File: src/rtl/fifo_pkg.sv
// fifo_pkg: shared state encoding, default widths and depth/count derivation for the FIFO controller
package fifo_pkg;
  localparam int DEF_DATA_WIDTH = 32;
  localparam int DEF_ADDR_WIDTH = 3;
  typedef enum logic [2:0] {
    INIT   = 3'd0,
    NO_OP  = 3'd1,
    WRITE  = 3'd2,
    WR_ERR = 3'd3,
    READ   = 3'd4,
    RD_ERR = 3'd5
  } state_t;
  function automatic int depth(input int aw);
    return 1 << aw;
  endfunction
  function automatic int cnt_width(input int aw);
    return aw + 1;
  endfunction
endpackage

File: src/rtl/fifo_next_state.sv
// fifo_next_state: combinational next-state, pointer and occupancy decode for fifo_ctrl
module fifo_next_state
  import fifo_pkg::*;
#(
  parameter int ADDR_WIDTH = DEF_ADDR_WIDTH
) (
  input  logic                  wr_en,
  input  logic                  rd_en,
  input  logic [ADDR_WIDTH:0]   count,
  input  logic [ADDR_WIDTH-1:0] head,
  input  logic [ADDR_WIDTH-1:0] tail,
  output state_t                next_state,
  output logic                  push,
  output logic                  pop,
  output logic [ADDR_WIDTH-1:0] head_nxt,
  output logic [ADDR_WIDTH-1:0] tail_nxt,
  output logic [ADDR_WIDTH:0]   count_nxt
);
  localparam logic [ADDR_WIDTH:0] DEPTH = (ADDR_WIDTH+1)'(depth(ADDR_WIDTH));
  logic wr_only, rd_only;
  always_comb begin
    wr_only    = wr_en & ~rd_en;
    rd_only    = rd_en & ~wr_en;
    push       = wr_only & (count < DEPTH);
    pop        = rd_only & (count != '0);
    next_state = wr_only ? (push ? WRITE : WR_ERR) : rd_only ? (pop ? READ : RD_ERR) : NO_OP;
    head_nxt   = head + ADDR_WIDTH'(push);
    tail_nxt   = tail + ADDR_WIDTH'(pop);
    count_nxt  = count + (ADDR_WIDTH+1)'(push) - (ADDR_WIDTH+1)'(pop);
  end
endmodule

File: src/rtl/fifo_ctrl.sv
// fifo_ctrl: register-file FIFO controller holding pointers, occupancy, status and popped-word capture
module fifo_ctrl
  import fifo_pkg::*;
#(
  parameter int DATA_WIDTH = DEF_DATA_WIDTH,
  parameter int ADDR_WIDTH = DEF_ADDR_WIDTH
) (
  input  logic                  clk,
  input  logic                  reset,
  input  logic                  wr_en,
  input  logic                  rd_en,
  input  logic [DATA_WIDTH-1:0] d_in,
  output logic [DATA_WIDTH-1:0] d_out,
  output logic                  full,
  output logic                  empty,
  output logic                  wr_ack,
  output logic                  wr_err,
  output logic                  rd_ack,
  output logic                  rd_err,
  output logic [ADDR_WIDTH:0]   data_count,
  output logic                  we,
  output logic [ADDR_WIDTH-1:0] wAddr,
  output logic [DATA_WIDTH-1:0] wData,
  output logic [ADDR_WIDTH-1:0] rAddr,
  input  logic [DATA_WIDTH-1:0] rData
);
  localparam logic [ADDR_WIDTH:0] DEPTH = (ADDR_WIDTH+1)'(depth(ADDR_WIDTH));
  state_t                state, next_state;
  logic                  push, pop;
  logic [ADDR_WIDTH-1:0] head, tail, head_nxt, tail_nxt;
  logic [ADDR_WIDTH:0]   count_nxt;
  fifo_next_state #(.ADDR_WIDTH(ADDR_WIDTH)) u_next (
    .wr_en(wr_en),
    .rd_en(rd_en),
    .count(data_count),
    .head(head),
    .tail(tail),
    .next_state(next_state),
    .push(push),
    .pop(pop),
    .head_nxt(head_nxt),
    .tail_nxt(tail_nxt),
    .count_nxt(count_nxt)
  );
  always_ff @(posedge clk) begin
    if (reset) begin
      state      <= INIT;
      head       <= '0;
      tail       <= '0;
      data_count <= '0;
      we         <= 1'b0;
      wAddr      <= '0;
      wData      <= '0;
      rAddr      <= '0;
      d_out      <= '0;
    end else begin
      state      <= next_state;
      head       <= head_nxt;
      tail       <= tail_nxt;
      data_count <= count_nxt;
      we         <= push;
      if (push) begin
        wAddr <= head;
        wData <= d_in;
      end
      if (pop) rAddr <= tail;
      if (state == READ) d_out <= rData;
    end
  end
  assign full   = data_count == DEPTH;
  assign empty  = data_count == '0;
  assign wr_ack = state == WRITE;
  assign wr_err = state == WR_ERR;
  assign rd_ack = state == READ;
  assign rd_err = state == RD_ERR;
endmodule

File: config.mk
export PLATFORM = ihp-sg13g2
export DESIGN_NAME = fifo_ctrl
export DESIGN_NICKNAME = d
export VERILOG_FILES = /design/src/rtl/fifo_pkg.sv /design/src/rtl/fifo_next_state.sv /design/src/rtl/fifo_ctrl.sv
export SDC_FILE = /design/constraint.sdc
export NUM_CORES = 1
export LEC_CHECK = 0
export ABC_AREA = 1
export BUFFER_PORTS_ARGS = -buffer_cell sg13g2_buf_2
export CAP_MARGIN = 30
export CORE_ASPECT_RATIO = 1.2
export CORE_MARGIN = 22
export CORE_UTILIZATION = 35
export DETAILED_ROUTE_END_ITERATION = 10
export SETUP_SLACK_MARGIN = 0.2
export SYNTH_ARGS = -nofsm -noshare
export SYNTH_HDL_FRONTEND = slang
export SYNTH_SLANG_ARGS = --single-unit
File: constraint.sdc
create_clock -name clk -period 1.99 [get_ports clk]
set_input_delay 0 -clock clk [delete_from_list [all_inputs] [get_ports clk]]
set_output_delay 0 -clock clk [all_outputs]
set_load 0.05 [all_outputs]
==> After elaboration in Yosys (flattened, before gate mapping) <==
Index checks and enable logic that the tools add are counted.
{ "totals": {"ff_bits": 84, "out_inout_bits": 81, "word_cells": 31} }
{ "op_classes": {"n_addsub": 4, "magnitude_cmp": 1, "n_eq_ne": 5, "n_mux": 4, "n_bitwise": 6, "n_reduce_logical": 2} }
{ "op_table": {"columns": ["operator", "n"], "rows": [
  ["$add 3x1->3", 2],
  ["$eq 3x2->1 const B", 2],
  ["$eq 3x3->1 const B", 2],
  ["$mux 3", 2],
  ["$add 4x1->4", 1],
  ["$and 1x1->1", 4],
  ["$eq 4x4->1 const B", 1],
  ["$logic_not 4->1", 1],
  ["$lt 4x4->1 const B", 1],
  ["$reduce_bool 4->1", 1],
  ["$sub 4x1->4", 1],
  ["$mux 1", 2],
  ["$not 1->1", 2]
]} }

==> Depth between registers and ports, before layout <==
Gate-level depths: netlist of run 1.
{ "logic_depth": {"word_depth": 6, "ltp_mapped": 9, "ltp_nobuf": 9} }

==> Cells and area by module <==
Synthesis of run 1 repeated with hierarchy kept, for this count alone.
{ "hier_totals": {"cells_unflattened": 455, "area_unflattened_um2": 7130.6} }
{ "by_module_without_submodules": {"columns": ["module", "n_inst", "cells_per_inst", "area_each_um2", "seq_area_each_um2"], "rows": [
  ["fifo_ctrl", 1, 413, 6726.0, 4115.1],
  ["fifo_next_state", 1, 42, 404.6, 0.0]
]} }

==> Worst setup path before layout of run 1 <==
OpenSTA, ideal clock, no wires.
{ "synth_path": {"path_type": "register -> register", "from": "register data_count[3]", "to": "register data_count[2]", "setup_ns": 0.118, "t_arrival_ns": 0.887, "required_time_ns": 1.872, "path_slack_ns": 0.985, "path_stages_with_launch": 9, "path_buffers": 0, "path_cell_list": "dfrbpq_1 > nor2_2 > nand2_2 > nand2_2 > a21oi_2 > nand2_2 > nand2_1 > nand2_1 > nor2b_1"} }
{ "synth_via": {"elab_chain_len": 4, "word_cells_on_any_way": 6, "cone_classes": "add/sub: 2; order compare: 1; bitwise: 2; reduce/logical: 1"} }
{ "synth_rtl": {"columns": ["item", "line_no", "source"], "rows": [
  ["start, declared", "fifo_ctrl.sv:20", "output logic [ADDR_WIDTH:0] data_count,"],
  ["start signal, assigned", "fifo_ctrl.sv:60", "data_count <= count_nxt;"],
  ["$lt 4x4->1", "fifo_next_state.sv:24", "push = wr_only & (count < DEPTH);"],
  ["$and 1x1->1", "fifo_next_state.sv:24", null],
  ["$add 4x1->4", "fifo_next_state.sv:29", "count_nxt = count + (ADDR_WIDTH+1)'(push) - (ADDR_WIDTH+1)'(pop);"],
  ["$sub 4x1->4 (*)", "fifo_next_state.sv:29", null]
]} }
Every way passes the cells marked *; elsewhere a longest branch is shown, timed or not.
A chain may end at the register's enable or synchronous reset.

==> Worst setup path in the final report of run 1 <==
{ "layout_path": {"from": "register data_count[3]", "to": "register wData[18]"} }
{ "layout_via": {"elab_chain_len": 2} }
{ "layout_rtl": {"columns": ["item", "line_no", "source"], "rows": [
  ["$lt 4x4->1", "fifo_next_state.sv:24", null],
  ["$and 1x1->1", "fifo_next_state.sv:24", null],
  ["end signal, assigned", "fifo_ctrl.sv:64", "wData <= d_in;"],
  ["end, declared", "fifo_ctrl.sv:23", "output logic [DATA_WIDTH-1:0] wData,"]
]} }
Every way passes these cells.

==> results.py, run 1 <==
metrics = {
    "status": {
        "outcome": "finished with violations",
        "violations": "max-fanout violations",
    },
    "place": {
        "dp_cells": 629,
        "io_buffers": 148,
        "placed_cell_area_mm2": 0.00856,
        "dp_slack_ns": 0.679,
        "dp_hpwl_um": 12200,
        "gp_congestion": 0.581,
    },
    "clock_network": {
        "numCtsBuffers": 17,
        "cts.sinks": 84,
        "path_clk_slew_ns": 0.03,
        "cts_tree": "built",
        "h-tree-depth": 4,
        "clockBufferDepth": 2,
        "clockRootBuffer": "buf_8",
        "clk_latency_ns": 0.29,
        "cts_setup_buffers": 0,
    },
    "route": {
        "ant_nets": 0,
        "wl_metal2_um": 9410,
        "route.vias.total": 3403,
        "drt_wl_total_um": 16500,
        "wire_per_inst_um": 22.7,
        "dr_wl_metal4_um": 93,
        "wl_metal3_um": 6960,
        "drtPass1Iterations": 4,
        "drc": 0,
        "top_layer": "Metal4",
        "viasPerCell": 4.69,
        "first_iter_violations": 129,
    },
    "timing": {
        "min_period_ns": 1.33,
        "setup_tns_ns": 0,
        "drv_fanout": 1,
        "fmax_mhz": 753,
        "setup_slack_ns": 0.662,
        "slew_viol_final": 0,
        "finalSetupViolCount": 0,
        "rsz0062_at_grt": "no",
        "finalHoldViolations": 0,
        "skew_ns": 0.00467,
        "relSlewSlack_pct": 82.7,
        "tightest_slew_ns": 0.433,
        "period_share_pct": 66.7,
        "hold_ws_ns": 0.246,
    },
    "floorplan": {
        "core-area_mm2": 0.0184,
        "pin_count": 149,
        "fp.dieArea_mm2": 0.0328,
        "die_h_um": 194,
        "start_util_pct": 35.7,
        "die_w_um": 169,
        "rows": 39,
        "n_tap_cell": 0,
    },
    "final_layout": {
        "areaGrowthSynthToFinish_pct": 59.5,
        "final_util_pct": 57.0,
        "fin_cells": 726,
        "nNetsFinal": 784,
        "finalInstanceArea_mm2": 0.0105,
        "fillers": 983,
        "antenna_cells": 0,
        "drive_above_1_share_pct": 25.5,
    },
    "logic_synthesis": {
        "synthCells": 386,
        "synth_top_cell_by_area": "dfrbpq_1",
        "syn_area_mm2": 0.00657,
        "ys_ff_latch": 84,
        "yosysSeqAreaShare_pct": 62.6,
        "synth_warnings": 1,
        "synth_top_cells_by_area": "dfrbpq_1 (63%), a21oi_1 (10%), o21ai_1 (9.9%)",
        "synth.distinct_cells": 21,
        "syn_avg_cell_area_um2": 17.0,
        "netlist.area_leader.share_pct": 62.6,
    },
    "worst_setup_path": {
        "slowest_stage": "nand3_1",
        "worstSetupStartpointType": "flop",
        "slowest_delay_ns": 0.35,
        "cp_common_cell": "buf_1",
        "cp_cell_sequence": "inv_1 -> nand3_1 -> buf_1 -> buf_1 -> o21ai_1 -> a21oi_1",
        "cp_top_family": "buffers and inverters",
        "path_buf_inv": 3,
        "cp.required_ns": 2.15,
        "critPathArrivalTime_ns": 1.49,
        "crit_type": "flop to flop",
        "r2r_setup_slack_ns": 0.66,
        "end_kind": "flop",
        "worstPathMaxFanout": 8,
    },
    "run": {
        "max_cap_violations": 0,
    },
    "grt": {
        "grt_pass1_wl_um": 25200,
        "grt_max_degree": 17,
        "grt_pass1_vias": 3641,
        "antenna_found_initial": 0,
        "gr-total-overflow": 0,
        "grt_usage_pct": 6.98,
    },
    "power_and_ir_drop": {
        "p_leak_nw": 577,
        "power_mw": 4.74,
        "ir_drop_uv": 7380,
        "power_density_mw_per_mm2": 452,
    },
    "worst_hold_path": {
        "hp-class": "primary input to flop",
    },
}
==> logic make-up (layout without fill, tap and decap cells) <==
kind of cell / after synthesis / after routing / synth area share, %
compound gates: 148 / 148 / 20.6
buf+inv: 106 / 363 / 10.4
flops: 84 / 84 / 62.6
other cells: 1 / 84 / 0.110
simple gates: 47 / 47 / 6.29
==> state kept, by name, indices dropped and copies added (netlist names) <==
name / cells
rAddr: 3
tail: 3
wAddr: 3
we: 1
state: 3
wData: 32
head: 3
d_out: 32
data_count: 4
==> synthesized netlist by cell type <==
cell type,instances
nor2_2,3
buf_4,5
nand2_1,15
nand3_1,3
nor3_2,1
buf_2,8
buf_1,10
nor2b_1,1
and3_1,1
inv_4,2
o21ai_1,72
nor3_1,7
nor2b_2,1
nor2_1,9
inv_2,2
a21oi_2,2
tiehi,1
inv_1,79
dfrbpq_1,84
a21oi_1,74
nand2_2,6
==> cell type report <==
class                   count  area [um^2]  area share (%)
flip-flops and latches     84         4120            39.2
repair buffers            251         2710            25.9
multi-input cells         195         1770            16.9
clock buffers              17          749            7.15
tie cells                  84          610            5.81
inverters                  83          466            4.45
clock inverters            12         65.3           0.623
==> timing repair <==
| item | CTS | global route |
|---|---|---|
| resized for setup | 0 | 0 |
| hold endpoints to repair | 69 | 0 |
| setup endpoints to repair | 0 | 0 |
| hold buffers | 68 | 0 |
==> where the power goes <==
group	switching [mW]	internal, mW
logic	0.330	0.210
registers	0.0352	2.40
clock network	0.543	1.22
==> layout by cell type, fill, tap and decap left out, drive strengths merged <==
cell | netlist | final
nor2b | 2 | 2
inv | 83 | 95
o21ai | 72 | 72
buf | 23 | 200
nand3 | 3 | 3
a21oi | 76 | 76
dlygate4sd3 | 0 | 68
nor3 | 8 | 8
nand2 | 21 | 21
nor2 | 12 | 12
tiehi | 1 | 84
dfrbpq | 84 | 84
and3 | 1 | 1
==> final timing paths <==
check,start,end,depth (start not counted)
setup / recovery,data_count[3],wData[18],6
setup reg to reg,data_count[3],wData[18],6
hold reg to reg,wData[14],wData[14],2
hold / removal,rData[12],d_out[12],4
==> metal layers <==
metal   vias up  GRT usage, %
Metal1     1892             -
Metal2     1487          18.6
Metal5        -             0
Metal4        0             0
Metal3       24          10.4
==> worst reg2reg max path, stage delays in order (launching register included) <==
cell	delay, ns
dfrbpq_1	0.21
inv_1	0.05
nand3_1	0.35
buf_1	0.24
buf_1	0.17
o21ai_1	0.12
a21oi_1	0.06
(Power assumes the default switching activity.)
==> run 2, diff against run 1 <==
- clock period: 1.99 -> 1.4 ns (I/O delays scaled with it)
==> run 2 against run 1 <==
Net effect:
- the run still ends with max-fanout violations unresolved
- non-clock buffer count up 9
- utilization up 0.74 points
- via count up 3.1%
- cell count up 1.2%
- clock power up 43%
- sequential cell count unchanged
- final area up 1.3%
- maximum frequency up 23%
- count of clock-buffer cells in the layout unchanged
- sequential share of layout area down 0.50 points
- hold slack worse by 0.012 ns
- critical path type unchanged
- highest routed layer unchanged
==> results.py, run 2 (same netlist as run 1, synthesis figures left out) <==
metrics = {
    "power_and_ir_drop": {
        "p_int_mw": 5.45,
        "power_mw": 6.75,
        "p_switching_mw": 1.29,
        "ir_drop_uv": 8090,
        "p_leak_nw": 572,
        "combPwrFrac_pct": 11.5,
        "power_density_mw_per_mm2": 635,
        "clkPwrFrac_pct": 37.2,
        "sw_frac_of_total_pct": 19.2,
        "sequentialPowerShare_pct": 51.3,
    },
    "timing": {
        "setup_tns_ns": 0,
        "skew_ns": 0.00246,
        "drv_fanout": 1,
        "hold_ws_ns": 0.234,
        "finalSetupViolCount": 0,
        "period_share_pct": 77.4,
        "slew_viol_final": 0,
        "relSlewSlack_pct": 91.9,
        "finalHoldViolations": 0,
        "rsz0062_at_grt": "yes",
        "min_period_ns": 1.08,
        "tightest_slew_ns": 0.202,
        "fmax_mhz": 923,
        "setup_slack_ns": 0.317,
    },
    "worst_setup_path": {
        "cp.required_ns": 1.57,
        "slowest_stage": "dfrbpq_1",
        "slowest_delay_ns": 0.21,
        "reg2reg_from": "data_count[3]",
        "crit_type": "flop to flop",
        "worstPathMaxFanout": 5,
        "r2r_setup_slack_ns": 0.32,
        "end_kind": "flop",
        "cp_cell_sequence": "inv_1 -> nand3_1 -> buf_1 -> buf_2 -> inv_4 -> nand2_2 -> inv_2 -> nand2_1 -> o21ai_1 -> a21oi_1",
        "rr_worst_depth": 10,
        "worstReg2RegEnd": "head[2]",
        "critPathArrivalTime_ns": 1.25,
        "cp_top_family": "buffers and inverters",
        "worstSetupStartpointType": "flop",
        "path_buf_inv": 5,
    },
    "clock_network": {
        "clk_latency_ns": 0.29,
        "numCtsBuffers": 17,
        "clockRootBuffer": "buf_8",
        "h-tree-depth": 4,
        "cts.sinks": 84,
        "clockBufferDepth": 2,
        "cts_setup_buffers": 0,
        "path_clk_slew_ns": 0.03,
        "cts_tree": "built",
    },
    "final_layout": {
        "top_regs": "d_out x32, wData x32, data_count x4",
        "antenna_cells": 0,
        "finalInstanceArea_mm2": 0.0106,
        "nNetsFinal": 793,
        "drive_above_1_share_pct": 26.5,
        "areaGrowthSynthToFinish_pct": 61.6,
        "final_cell_mix": "buf_2 (156), inv_1 (91), dfrbpq_1 (84), tiehi (84), a21oi_1 (74)",
        "final_util_pct": 57.7,
        "fin_cells": 735,
        "layout_commonest_cell": "buf_2",
    },
    "place": {
        "dp_cells": 638,
        "placed_cell_area_mm2": 0.00866,
        "dp_slack_ns": 0.248,
        "io_buffers": 148,
        "gp_congestion": 0.580,
        "dp_hpwl_um": 12200,
    },
    "route": {
        "first_iter_violations": 112,
        "drc": 0,
        "drt_wl_total_um": 16500,
        "wire_per_inst_um": 22.4,
        "drtPass1Iterations": 4,
        "viasPerCell": 4.77,
        "route.vias.total": 3507,
        "ant_nets": 0,
    },
    "grt": {
        "grt_pass1_wl_um": 24800,
        "antenna_found_initial": 0,
        "grt_usage_pct": 6.82,
        "grt_max_degree": 17,
        "grt_pass1_vias": 3678,
        "gr-total-overflow": 0,
    },
    "floorplan": {
        "fp.dieArea_mm2": 0.0328,
        "pin_count": 149,
        "die_h_um": 194,
        "start_util_pct": 35.7,
        "core-area_mm2": 0.0184,
        "die_w_um": 169,
        "rows": 39,
        "n_tap_cell": 0,
    },
    "worst_hold_path": {
        "hp-class": "primary input to flop",
        "min_path_cells": 3,
        "worstHoldStart": "reset",
        "min_to": "data_count[3]",
    },
    "status": {
        "violations": "max-fanout violations",
        "outcome": "finished with violations",
    },
    "run": {
        "max_cap_violations": 0,
    },
}
==> run 2: worst reg2reg max path: stages, from the launching register on <==
cell and delay, ns:
dfrbpq_1 0.21, inv_1 0.04, nand3_1 0.07, buf_1 0.14, buf_2 0.13, inv_4 0.04, nand2_2 0.06, inv_2 0.05
nand2_1 0.07, o21ai_1 0.10, a21oi_1 0.04
==> run 2: power groups by stage <==
stage	Sequential [mW]	Combinational, mW	Clock [mW]
6_report	3.46	0.779	2.51
4_1_cts	3.46	0.772	2.58
2_1_floorplan	3.67	0.227	0
3_5_place_dp	3.49	0.652	0
5_1_grt	3.47	0.842	2.65
3_3_place_gp	3.49	0.644	0
==> run 2: worst max path at each step <==
stage,start,to,slack (ns),depth (start not counted)
2_1_floorplan,data_count[3],data_count[2],0.39,8
3_3_place_gp,data_count[3],wData[6],0.32,7
3_5_place_dp,data_count[3],wData[6],0.25,7
4_1_cts,data_count[3],wData[6],0.21,7
5_1_grt,data_count[3],wData[6],0.20,7
6_report,data_count[3],head[2],0.32,10
==> run 2: what timing repair did <==
action,in CTS,in global routing
setup endpoints to repair,1,20
pin swaps,0,1
hold buffers,68,0
resized for setup,3,9
endpoints found under the hold margin,69,0
==> run 2: final cells by class <==
type                    count  area [um^2]
fillers                   978         7780
multi-input cells         195         1770
repair buffers            260         2850
tie cells                  84          610
flip-flops and latches     84         4120
clock inverters            12         65.3
inverters                  83          466
clock buffers              17          749
==> run 2: metal layers <==
layer | wire length, um | part of all wire, % | vias to the layer above | track usage (%)
Metal1 | - | - | 1915 | -
Metal5 | 0 | 0 | - | 0
Metal3 | 7190 | 44 | 58 | 10.6
Metal2 | 8930 | 54 | 1534 | 17.4
Metal4 | 358 | 2.2 | 0 | 0.169
==> run 3, diff against run 2 <==
- clock period: 1.4 -> 1 ns (I/O delays scaled with it)
==> run 3 against run 2 <==
Net effect:
- utilization is 8.7 points higher
- critical path type unchanged
- sequential share of layout area is 4.9 points lower
- clock power up 43%
- global-route usage is 0.48 points higher
- power grew 46%
- clock skew up 0.0010 ns
- routed wire length grew 8.9%
- cell count grew 7.3%
- sequential cell count stayed put
- combinational power increased by 82%
- non-clock buffer count grew 51
- register-to-register slack worse by 0.28 ns
- the run still ends with max-fanout violations unresolved
==> results.py, run 3 (same netlist as run 1, synthesis figures left out) <==
metrics = {
    "timing": {
        "drv_fanout": 1,
        "skew_ns": 0.00347,
        "finalSetupViolCount": 0,
        "rsz0062_at_grt": "yes",
        "relSlewSlack_pct": 90.5,
        "hold_ws_ns": 0.0802,
        "setup_slack_ns": 0.0374,
        "finalHoldViolations": 0,
        "slew_viol_final": 0,
        "tightest_slew_ns": 0.238,
        "min_period_ns": 0.963,
        "fmax_mhz": 1040,
        "period_share_pct": 96.3,
    },
    "place": {
        "dp_hpwl_um": 12000,
        "dp_slack_ns": 0.0589,
        "gp_congestion": 0.569,
        "io_buffers": 148,
    },
    "route": {
        "dr_wl_metal4_um": 210,
        "wl_metal2_um": 10400,
        "viasPerCell": 4.75,
        "drt_wl_total_um": 17900,
        "drc": 0,
        "ant_nets": 0,
        "drtPass1Iterations": 4,
        "wire_per_inst_um": 22.7,
        "wl_metal3_um": 7380,
        "route.vias.total": 3744,
        "first_iter_violations": 170,
    },
    "worst_setup_path": {
        "end_kind": "flop",
        "critPathArrivalTime_ns": 1.14,
        "slowest_delay_ns": 0.20,
        "slowest_stage": "dfrbpq_2",
        "path_buf_inv": 5,
        "rr_worst_depth": 10,
        "cp_common_cell": "nand2_2",
        "reg2reg_from": "data_count[3]",
        "worstReg2RegEnd": "head[2]",
        "worstSetupStartpointType": "flop",
        "crit_type": "flop to flop",
        "critical_path_depth": 10,
        "cp_cell_sequence": "inv_2 -> nand3_1 -> buf_8 -> buf_16 -> inv_8 -> nand2_2 -> inv_4 -> nand2_2 -> o21ai_1 -> a21oi_1",
        "cp-endpoint": "head[2]",
        "cp_top_family": "buffers and inverters",
        "cp.required_ns": 1.18,
        "crit_start": "data_count[3]",
        "r2r_setup_slack_ns": 0.04,
        "worstPathMaxFanout": 6,
    },
    "power_and_ir_drop": {
        "power_density_mw_per_mm2": 807,
        "p_leak_nw": 520,
        "power_mw": 9.85,
        "ir_drop_uv": 12900,
    },
    "grt": {
        "grt_usage_pct": 7.30,
        "grt_max_degree": 17,
        "antenna_found_initial": 0,
        "gr-total-overflow": 0,
        "grt_pass1_vias": 3844,
        "grt_pass1_wl_um": 26500,
    },
    "final_layout": {
        "final_util_pct": 66.4,
        "antenna_cells": 0,
        "top_regs": "d_out x32, wData x32, data_count x4",
        "final_cell_mix": "buf_2 (159), inv_1 (85), tiehi (84), dfrbpq_1 (77), o21ai_1 (72)",
        "layout_commonest_cell": "buf_2",
        "areaGrowthSynthToFinish_pct": 85.8,
        "nNetsFinal": 844,
        "drive_above_1_share_pct": 35.0,
    },
    "floorplan": {
        "core-area_mm2": 0.0184,
        "fp.dieArea_mm2": 0.0328,
        "pin_count": 149,
        "rows": 39,
        "start_util_pct": 35.7,
        "die_h_um": 194,
        "die_w_um": 169,
        "n_tap_cell": 0,
    },
    "worst_hold_path": {
        "hp-class": "primary input to flop",
        "min_path_cells": 3,
        "worstHoldStart": "reset",
    },
    "clock_network": {
        "clk_latency_ns": 0.30,
        "cts_tree": "built",
        "h-tree-depth": 4,
        "path_clk_slew_ns": 0.03,
        "clockBufferDepth": 2,
        "cts.sinks": 84,
        "numCtsBuffers": 17,
        "clockRootBuffer": "buf_8",
    },
    "run": {
        "max_cap_violations": 0,
    },
    "status": {
        "violations": "max-fanout violations",
        "outcome": "finished with violations",
    },
}
[run 3: cell count changes in the layout (fill, tap and decap cells not counted), sizes merged]
cell and change:
buf +55, dlygate4sd2 -1
[run 3: layout make-up]
type	instances	area [um^2]
Multi-Input combinational cell	195	1900
Clock inverter	12	65.3
Tie cell	84	610
Timing Repair Buffer	311	4240
Fill cell	852	6180
Inverter	83	499
Clock buffer	20	771
Sequential cell	84	4130
[run 3: tightest hold or removal path, stage by stage]
cell	delay, ns
buf_2	0.06
buf_1	0.22
a21oi_2	0.06
[run 3: timing repair]
item,in CTS,in global routing
hold buffers,67,0
setup buffers,34,20
endpoints found under the setup margin,77,88
hold endpoints to repair,69,0
gates resized for setup,81,54
pin swaps,18,31
[run 3: power breakdown]
group          switching, mW  internal, mW
clock network           1.12          2.46
logic                  0.756         0.666
registers             0.0661          4.78
[run 3: routing by layer]
layer / vias up / GRT usage, % / share of wire (%)
Metal5: - / 0 / 0
Metal4: 0 / 0.0421 / 1.2
Metal3: 46 / 10.8 / 41
Metal2: 1674 / 19.5 / 58
Metal1: 2024 / - / -
[run 3: through the flow]
stage	area [um^2]	setup TNS (ns)	instances
after CTS	11600	0	769
after global placement	8750	0	636
final	12200	0	789
after global routing	12200	-0.0301	789
after floorplan	7300	0	469
after detailed placement	8750	0	636
[run 3: worst min path at each step]
stage,to,slack [ns]
finish,wAddr[0],0.08
global route,wAddr[0],0.09
CTS,wAddr[0],0.03
detailed placement,wAddr[1],0.16
global placement,wAddr[1],0.15
floorplan,data_count[0],0.06
